==> config.mk <==
export PLATFORM = asap7
export DESIGN_NAME = button_debouncer
export DESIGN_NICKNAME = d
export VERILOG_FILES = /design/src/rtl/button_debouncer_pkg.sv /design/src/rtl/sync_chain.sv /design/src/rtl/button_debouncer.sv
export SDC_FILE = /design/constraint.sdc
export NUM_CORES = 1
export LEC_CHECK = 0
export ABC_AREA = 1
export BUFFER_PORTS_ARGS = -buffer_cell BUFx2_ASAP7_75t_R
export CORE_ASPECT_RATIO = 0.75
export CORE_MARGIN = 2
export CORE_UTILIZATION = 48
export CORNER = BC
export CTS_CLUSTER_DIAMETER = 25
export DETAILED_ROUTE_END_ITERATION = 7
export MAX_ROUTING_LAYER = M5
export PLACE_DENSITY_LB_ADDON = 0.05
export SYNTH_ARGS = -nofsm -noshare
export SYNTH_HDL_FRONTEND = slang
export SYNTH_SLANG_ARGS = --single-unit
export TNS_END_PERCENT = 30
==> constraint.sdc <==
# times in ps, capacitances in fF
create_clock -name Clk -period 541 [get_ports Clk]
set_clock_uncertainty 10 [all_clocks]
set_input_delay 108.2 -clock Clk [delete_from_list [all_inputs] [get_ports Clk]]
set_output_delay 108.2 -clock Clk [all_outputs]
set_load 2 [all_outputs]
==> src/rtl/button_debouncer_pkg.sv <==
// Shared definitions for the push-button debouncer: FSM state encodings and
// debounce-length constants for hardware and for simulation.
package button_debouncer_pkg;

    // 2-bit state encoding; the values are fixed because other lab blocks decode them
    typedef enum logic [1:0] {
        StableLo = 2'd0,
        WaitHi   = 2'd1,
        StableHi = 2'd2,
        WaitLo   = 2'd3
    } state_t;

    // 10 ms at 100 MHz
    localparam int unsigned DEBOUNCE_CYCLES_DEFAULT = 1000000;

    // Short qualification window so simulations stay fast
    localparam int unsigned DEBOUNCE_CYCLES_SIM = 8;

endpackage

==> src/rtl/sync_chain.sv <==
// Multi-stage synchronizer for one asynchronous input bit. Plain shift chain of
// rising-edge flops with synchronous active-low reset; the output is the last stage.
module sync_chain #(
    parameter int unsigned STAGES = 2
) (
    input  logic Clk,
    input  logic Rst_n,
    input  logic async_in,
    output logic sync_out
);

    logic [STAGES-1:0] stages_q;

    // Shift the raw input through the chain, stage 0 captures it first
    always_ff @(posedge Clk) begin
        if (!Rst_n) begin
            stages_q <= '0;
        end else begin
            stages_q <= {stages_q[STAGES-2:0], async_in};
        end
    end

    assign sync_out = stages_q[STAGES-1];

endmodule

==> src/rtl/button_debouncer.sv <==
// Push-button conditioner: synchronizes the raw input, then commits a level change
// only after DEBOUNCE_CYCLES consecutive stable samples. Emits a clean level and
// one-cycle rise/fall pulses; Busy flags an in-progress qualification.
module button_debouncer
    import button_debouncer_pkg::*;
#(
    parameter int unsigned SYNC_STAGES     = 2,
    parameter int unsigned DEBOUNCE_CYCLES = DEBOUNCE_CYCLES_DEFAULT,
    parameter int unsigned CNT_W           = $clog2(DEBOUNCE_CYCLES)
) (
    input  logic Clk,
    input  logic Rst_n,
    input  logic Btn_In,
    output logic Btn_Level,
    output logic Btn_Rise,
    output logic Btn_Fall,
    output logic Busy
);

    localparam logic [CNT_W-1:0] CntLast = CNT_W'(DEBOUNCE_CYCLES - 1);

    logic             btn_sync;
    state_t           state_q;
    logic [CNT_W-1:0] cnt_q;

    sync_chain #(
        .STAGES (SYNC_STAGES)
    ) u_sync_chain (
        .Clk      (Clk),
        .Rst_n    (Rst_n),
        .async_in (Btn_In),
        .sync_out (btn_sync)
    );

    // Debounce FSM with registered level, pulses and busy flag
    always_ff @(posedge Clk) begin
        if (!Rst_n) begin
            state_q   <= StableLo;
            cnt_q     <= '0;
            Btn_Level <= 1'b0;
            Btn_Rise  <= 1'b0;
            Btn_Fall  <= 1'b0;
            Busy      <= 1'b0;
        end else begin
            // Pulses last exactly one cycle unless re-asserted below
            Btn_Rise <= 1'b0;
            Btn_Fall <= 1'b0;
            unique case (state_q)
                StableLo: begin
                    if (btn_sync) begin
                        state_q <= WaitHi;
                        cnt_q   <= '0;
                        Busy    <= 1'b1;
                    end
                end
                WaitHi: begin
                    if (!btn_sync) begin
                        // Bounce: abandon the candidate press silently
                        state_q <= StableLo;
                        cnt_q   <= '0;
                        Busy    <= 1'b0;
                    end else if (cnt_q == CntLast) begin
                        state_q   <= StableHi;
                        Btn_Level <= 1'b1;
                        Btn_Rise  <= 1'b1;
                        Busy      <= 1'b0;
                    end else begin
                        cnt_q <= cnt_q + CNT_W'(1);
                    end
                end
                StableHi: begin
                    if (!btn_sync) begin
                        state_q <= WaitLo;
                        cnt_q   <= '0;
                        Busy    <= 1'b1;
                    end
                end
                WaitLo: begin
                    if (btn_sync) begin
                        // Bounce: abandon the candidate release silently
                        state_q <= StableHi;
                        cnt_q   <= '0;
                        Busy    <= 1'b0;
                    end else if (cnt_q == CntLast) begin
                        state_q   <= StableLo;
                        Btn_Level <= 1'b0;
                        Btn_Fall  <= 1'b1;
                        Busy      <= 1'b0;
                    end else begin
                        cnt_q <= cnt_q + CNT_W'(1);
                    end
                end
            endcase
        end
    end

endmodule
==> results.toml, run 1 <==
[placement]
placedCellCount = 258
dpl_cell_area_sq_um = 27.00
dpl.hpwl_um = 329.7
numPortBuffers = 6
gp_congestion = 0.6313

[critical_path]
worst-setup-path-type = "flop to flop"
cp-end-kind = "flop"
worst-path-max-fanout = 14
worstPathArrival_ps = 295
critPathRequiredTime_ps = 569
worstReg2RegStart = "state_q[1]"
setup.worst_path.start = "state_q[1]"
critPathLaunchType = "flop"

[sta]
fin_setup_tns_ps = 0
slew-limit-headroom_pct = 60.04
worst_pin_slew_ps = 127.9
setup_viol = 0
fin_crit_ps = 266.6
hold_ws_ps = 25.64
finalHoldViolCount = 0
maxSlewViolCount = 0
grt_setup_unrepaired = "no"
max_freq_mhz = 3750
fin_crit_sh_pct = 49.29

[clock_network]
cts_buffers = 3
tritoncts = "built"
cts_max_level = 1
cts.sinks = 28
cts_root_buf = "BUFx2"
path_clk_slew_ps = 35
hold_buffers = 0
post-cts-setup-buffers = 0
clk_latency_ps = 39
cts_resized = 0
clockBufferDepth = 2

[cells_and_area]
design_area_sq_um = 27.22
syn_to_final_growth_pct = 4.712
final_cell_mix = "34 x NOR2x1, 28 x DFFHQNx1, 28 x INVx1, 28 x NAND2x1, 17 x OAI21x1"
final_cell_count_no_fill = 261
layout_commonest_cell = "NOR2x1"
antenna_cells = 0
drive_above_1_share_pct = 19.53
fin_nets = 220

[synth]
synth_cell_types = 27
synth_flop_cell = "DFFHQNx1"
synth_nets = 216
synth_seq_cells = 28
postSynthCellCount = 213
synth.cell_area_sq_um = 26.00
synth_largest_area_cell = "DFFHQNx1"
yosys_warnings = 1
synth_area_leaders = "DFFHQNx1 31%, NOR2x1 11%, NAND2x1 9.4%"
ys_async_sr_fraction_pct = 0
ys_seq_area_share_pct = 31.41
postSynthAreaPerCell_sq_um = 0.1220
synth.top_cell.area_share_pct = 31.41

[global_route]
grt_util_all_layers_pct = 5.268
grt_pass1_vias = 1483
grt_pass1_wl_um = 691
grt_max_degree = 15
overflow = 0

[detailed_routing]
wl_m3_um = 171
vias = 1544
firstDrtPassIters = 3
viasPerCell = 5.916
wl_m2_um = 197
highest_layer = "M5"
wire_per_inst_um = 1.536
drt_wl_total_um = 401
wl_m4_um = 28
drc = 0
drt_iter0_drc = 33
drtAntennaViolNets = 0

[power]
combPwrFrac_pct = 8.5
total_power_mw = 0.1198
seqPwrFrac_pct = 65.9
vdd_drop_max_v = 0.001791
leakagePower_nw = 15.34
pwr-share-clk_pct = 25.6
power_switching_share_pct = 25.74
p_sw_mw = 0.03084
p_per_area_nw_per_um2 = 4402
intPower_mw = 0.08897

[floorplanning]
dieArea_sq_um = 129.6
start_util_pct = 49.69
die_h_um = 10.37
die_w_um = 12.50
ios = 7
row_count = 23
coreArea_sq_um = 52.31

[worst_hold_path]
hp-start = "u_sync_chain.stages_q[0]"
min_path_type = "flop to flop"

[run]
max_cap_violations = 0

[outcome]
outcome = "finished clean"
==> cell families (layout without fill, tap and decap cells) <==
kind of cell / count (synthesis) / count (layout) / share of synthesized area, %
compound gates: 40 / 40 / 18.28
buf+inv: 39 / 41 / 8.637
flops: 28 / 28 / 31.41
simple gates: 106 / 106 / 41.67
==> area by class of cell <==
type	instances	area, sq um
Clock buffer	3	0.2187
Inverter	32	1.473
Tap cell	46	1.341
Fill cell	273	25.09
Timing Repair Buffer	6	0.4374
Multi-Input combinational cell	146	15.59
Sequential cell	28	8.165
==> final timing paths <==
path | end | slack [ps] | cells past startpoint
worst max-delay path | cnt_q[5] | 274 | 7
worst min-delay path | u_sync_chain.stages_q[1] | 26 | 1
worst max register to register | cnt_q[5] | 274 | 7
worst min register to register | u_sync_chain.stages_q[1] | 26 | 1
==> state kept, by name, summed over array words and instances, names as in the netlist <==
name and count:
Btn_Fall 1, u_sync_chain.stages_q 2, Btn_Level 1, Busy 1
cnt_q 20, Btn_Rise 1, state_q 2
==> worst max-delay path: stages, from the launching register on <==
cell,delay [ps]
DFFHQNx1,50
INVx2,15
NAND2x2,12
NAND3x1,50
AOI21x1,71
INVx3,29
AO21x1,18
NOR2x1,7
==> metrics by stage <==
stage                     util, %  setup WS [ps]
after floorplan                 -          301.4
after global placement      51.62          251.2
after detailed placement    51.62          245.1
after CTS                   52.03          271.8
after global routing        52.03          263.9
final                       52.03          274.4
==> power groups by stage <==
stage                     logic (mW)  registers (mW)  clock network [mW]
final                         0.0102          0.0790              0.0307
after global routing          0.0108          0.0791              0.0329
after CTS                     0.0103          0.0790              0.0311
after detailed placement      0.0103          0.0820                   0
after global placement        0.0102          0.0820                   0
after floorplan               0.0104          0.0816                   0
==> layer usage <==
layer / GRT usage (%) / up-vias
M3: 6.722 / 57
M4: 1.598 / 5
M2: 10.91 / 808
M7: - / -
M1: - / 674
M6: - / 0
M5: 0.5949 / 0
==> cells in the mapped netlist, types with 2 or more instances <==
cell	instances
NAND2x2	7
NOR2x1	34
NOR2x2	3
NAND2x1	28
AND4x1	3
AOI211x1	3
NAND3x1	8
OAI21x1	17
AO21x1	2
INVx1	28
INVx2	3
OR2x2	2
DFFHQNx1	28
NOR3x1	2
OA21x2	2
AND3x2	2
AND3x1	5
AND2x2	9
AOI21x1	15
BUFx3	3
BUFx6f	3
Note: power is estimated with default switching activity, not from simulation.
==> run 2, diff against run 1 <==
clock period = 260 ps   (was 541 ps; I/O delays follow)
==> run 2 against run 1 <==
Critical path type unchanged. Critical endpoint unchanged. Worst hold slack got worse by 15 ps. Routed wire length is 2.5% higher. Setup slack lost 230 ps. Global-route usage rose by 0.14 points. Final cell count grew 1.1%. Power grew 110%. Sequential power grew 110%. Critical path depth grew 1. Largest cell class unchanged. Utilization is 0.59 points higher.
==> results.toml, run 2 (synthesis results as in run 1) <==
[detailed_routing]
drc = 0
wire_per_inst_um = 1.557
drt_iter0_drc = 21
firstDrtPassIters = 2
drtAntennaViolNets = 0
wl_m2_um = 214
drt_wl_total_um = 411
wl_m3_um = 170
wl_m4_um = 20
vias = 1588
viasPerCell = 6.015
highest_layer = "M5"

[cells_and_area]
final_cell_count_no_fill = 264
fin_nets = 222
syn_to_final_growth_pct = 5.889
reg_top3 = "cnt_q (20), state_q (2), u_sync_chain.stages_q (2)"
fillers = 285
final_cell_mix = "34 x NOR2x1, 28 x DFFHQNx1, 28 x INVx1, 28 x NAND2x1, 17 x OAI21x1"
drive_above_1_share_pct = 20.64
antenna_cells = 0
top_register = "cnt_q"
largest_reg_flops = 20
layout_commonest_cell = "NOR2x1"

[outcome]
outcome = "finished clean"

[placement]
dpl_worst_slack_ps = 43.96
gp_congestion = 0.6198
dpl.hpwl_um = 350.3
numPortBuffers = 6
placedCellCount = 260

[worst_hold_path]
holdPathStages = 2
min_path_type = "input pin to flop"

[clock_network]
cts_root_buf = "BUFx2"
tritoncts = "built"
clk_latency_ps = 40
cts_resized = 0
cts.sinks = 28
cts_buffers = 3
path_clk_slew_ps = 36
cts_max_level = 1
post-cts-setup-buffers = 0
clockBufferDepth = 2
hold_buffers = 0

[power]
p_sw_mw = 0.06919
leakagePower_nw = 15.59
p_per_area_nw_per_um2 = 9359
pwr-share-clk_pct = 27.5
vdd_drop_max_v = 0.004378
intPower_mw = 0.1884
power_switching_share_pct = 26.86
combPwrFrac_pct = 8.7
seqPwrFrac_pct = 63.8
total_power_mw = 0.2576

[sta]
finalHoldViolCount = 0
fin_ws_ps = 43.24
max_freq_mhz = 4613
setup_viol = 0
fin_crit_ps = 216.8
fin_crit_sh_pct = 83.37
hold_ws_ps = 10.66
grt_setup_unrepaired = "no"
slew-limit-headroom_pct = 75.85
fin_setup_tns_ps = 0
worst_pin_slew_ps = 77.29
maxSlewViolCount = 0

[critical_path]
worst-path-max-fanout = 8
critPathRequiredTime_ps = 282
path_common_cell = "NAND2x2"
crit_chain = "INVx2 -> NAND2x2 -> NAND2x2 -> NAND2x2 -> AOI21x1 -> INVx3 -> AO21x1 -> NOR2x1"
cpPeakStageDelay_ps = 53
worstPathArrival_ps = 238
rr_worst_depth = 8
worst-setup-path-type = "flop to flop"
cp-end-kind = "flop"
critPathLaunchType = "flop"
critical_path.slowest_cell = "DFFHQNx1"

[global_route]
grt_pass1_vias = 1456
overflow = 0
grt_util_all_layers_pct = 5.410
grt_pass1_wl_um = 708
grt_max_degree = 17

[run]
max_cap_violations = 0

[floorplanning]
row_count = 23
dieArea_sq_um = 129.6
coreArea_sq_um = 52.31
die_h_um = 10.37
start_util_pct = 49.69
die_w_um = 12.50
ios = 7
-- run 2: power groups by stage --
stage / Clock (mW) / Combinational [mW] / Sequential, mW
CTS: 0.0719 / 0.0227 / 0.164
floorplan: 0 / 0.0217 / 0.170
finish: 0.0707 / 0.0225 / 0.164
detailed placement: 0 / 0.0227 / 0.171
global placement: 0 / 0.0226 / 0.171
global route: 0.0768 / 0.0238 / 0.165
-- run 2: area by class of cell --
| class | count | area, sq um | share of cell area [%] |
|---|---|---|---|
| clock buffers | 3 | 0.2187 | 0.7945 |
| repair buffers | 8 | 0.6707 | 2.436 |
| clock inverters | 1 | 0.07290 | 0.2648 |
| flip-flops and latches | 28 | 8.165 | 29.66 |
| multi-input cells | 146 | 15.59 | 56.62 |
| well taps | 46 | 1.341 | 4.873 |
| inverters | 32 | 1.473 | 5.350 |
-- run 2: path summary, 6_finish.rpt --
path / from / end / slack [ps]
setup / recovery: u_sync_chain.stages_q[1] / cnt_q[5] / 43
hold / removal: Btn_In / u_sync_chain.stages_q[0] / 11
setup reg to reg: u_sync_chain.stages_q[1] / cnt_q[5] / 43
hold reg to reg: u_sync_chain.stages_q[0] / u_sync_chain.stages_q[1] / 25
-- run 2: per-layer routing --
metal  vias to the layer above  global-route usage, %
M7                           -                      -
M6                           0                      -
M5                           0                 0.6888
M4                           8                  1.472
M3                          42                  6.862
M2                         859                  11.35
M1                         679                      -
-- run 2: stage by stage --
stage / utilization (%) / instance area, sq um
after floorplan: - / 26.00
after global placement: 52.06 / 27.24
after detailed placement: 52.06 / 27.24
after CTS: 52.62 / 27.53
after global routing: 52.62 / 27.53
final: 52.62 / 27.53
-- run 2: critical path, delay by kind of cell (launching register included) --
family | cells | cell delay (ps)
AO/OA/AOI/OAI | 2 | 59
buffers and inverters | 2 | 36
flip-flops | 1 | 53
AND/OR/NAND/NOR | 4 | 47
==> run 3, diff against run 2 <==
clock period = 200 ps   (was 260 ps; I/O delays follow)
==> run 3 against run 2 <==
Routed wire length increased by 3.6%. Worst hold slack got worse by 3.2 ps. Clock power increased by 39%. Die area unchanged. Highest routed layer unchanged.
==> results.toml, run 3 (synthesis results as in run 1) <==
[cells_and_area]
seq_area_sq_um = 8.179
reg_top3 = "cnt_q (20), state_q (2), u_sync_chain.stages_q (2)"
top_register = "cnt_q"
final_cell_mix = "34 x NOR2x1, 28 x INVx1, 28 x NAND2x1"
drive_above_1_share_pct = 27.85
antenna_cells = 0
multi_input_area_sq_um = 15.72
largest_reg_flops = 20
final_cell_count_no_fill = 283
layout_commonest_cell = "NOR2x1"
fillers = 298
design_area_sq_um = 29.48
fin_nets = 241
syn_to_final_growth_pct = 13.41
final_util_pct = 56.35

[clock_network]
cts_max_level = 1
clk_latency_ps = 40
clockBufferDepth = 2
cts_root_buf = "BUFx2"
cts.sinks = 28
post-cts-setup-buffers = 0
cts_buffers = 3
path_clk_slew_ps = 36
tritoncts = "built"

[global_route]
grt_pass1_vias = 1632
overflow = 0
grt_util_all_layers_pct = 5.535
grt_max_degree = 16
grt_pass1_wl_um = 739

[critical_path]
cp-end-kind = "flop"
worst-setup-path-type = "flop to flop"
worstPathArrival_ps = 217
rrSetupSlack_ps = 4
critPathRequiredTime_ps = 221
rr_worst_depth = 6
critPathLaunchType = "flop"
worst-path-max-fanout = 5
worstReg2RegStart = "cnt_q[1]"
timing.rr.end = "cnt_q[9]"

[detailed_routing]
firstDrtPassIters = 2
vias = 1700
drt_iter0_drc = 42
drt_wl_total_um = 426
wire_per_inst_um = 1.505
wl_m2_um = 217
drtAntennaViolNets = 0
wl_m3_um = 184
wl_m4_um = 20
drc = 0
viasPerCell = 6.007

[power]
leakagePower_nw = 18.32
p_per_area_nw_per_um2 = 11800
vdd_drop_max_v = 0.005460

[placement]
gp_congestion = 0.6338
dpl.hpwl_um = 353.6
placedCellCount = 278
dpl_cell_area_sq_um = 28.93
numPortBuffers = 6

[floorplanning]
row_count = 23
die_h_um = 10.37
die_w_um = 12.50
coreArea_sq_um = 52.31
dieArea_sq_um = 129.6
start_util_pct = 49.69
ios = 7

[worst_hold_path]
holdPathStages = 3
min_path_type = "input pin to flop"
whs_endpoint = "state_q[1]"
hp-start = "Rst_n"

[outcome]
outcome = "finished clean"

[sta]
fin_crit_sh_pct = 98.04
setup_viol = 0
finalHoldViolCount = 0
slew-limit-headroom_pct = 82.83
max_freq_mhz = 5100
fin_crit_ps = 196.1
hold_ws_ps = 7.447
grt_setup_unrepaired = "yes"
worst_pin_slew_ps = 54.94
maxSlewViolCount = 0

[run]
max_cap_violations = 0
## run 3: where the power goes
group | internal (mW) | switching (mW)
sequential | 0.212 | 0.00193
clock | 0.0327 | 0.0654
combinational | 0.0146 | 0.0216
## run 3: final cells by class
type | instances | share of cell area, %
Clock buffer | 4 | 1.137
Inverter | 32 | 4.995
Multi-Input combinational cell | 146 | 53.31
Sequential cell | 28 | 27.74
Tap cell | 46 | 4.550
Timing Repair Buffer | 27 | 8.259
## run 3: worst max-delay path, cell delays in order, from the launching register on
cell and delay, ps:
DFFHQNx1 51, NOR2x2 15, NAND2x1 18, NOR2x1 25
NAND3x1 29, OR2x2 22, AND2x2 15
## run 3: what timing repair did
item / CTS / global route
gates cloned: 0 / 0
setup endpoints to repair: 1 / 2
resized for setup: 1 / 1
pin swaps: 0 / 1
hold endpoints to repair: 1 / 0
hold buffers: 1 / 0
## run 3: layer usage
layer  share of wire, %  track usage (%)  vias up
M1                    -                -      716
M2                   51            11.45      936
M3                   43            7.420       43
M4                  4.7            1.378        5
M5                 0.70           0.4696        0
M6                    0                -        0
M7                    0                -        -
## run 3: worst max path at each step
stage,from,endpoint,slack [ps]
finish,cnt_q[1],cnt_q[9],4
global route,cnt_q[1],cnt_q[9],-1
CTS,cnt_q[1],cnt_q[9],3
detailed placement,u_sync_chain.stages_q[1],cnt_q[9],0.6
global placement,cnt_q[0],cnt_q[9],4
floorplan,u_sync_chain.stages_q[1],cnt_q[8],12
## run 3: metrics by stage
stage | power (mW) | TNS [ps] | setup slack, ps
finish | 0.3480 | 0 | 3.918
global route | 0.3575 | -1.124 | -1.124
CTS | 0.3502 | 0 | 2.992
detailed placement | 0.2569 | 0 | 0.5707
global placement | 0.2566 | 0 | 3.940
floorplan | 0.2490 | 0 | 11.69
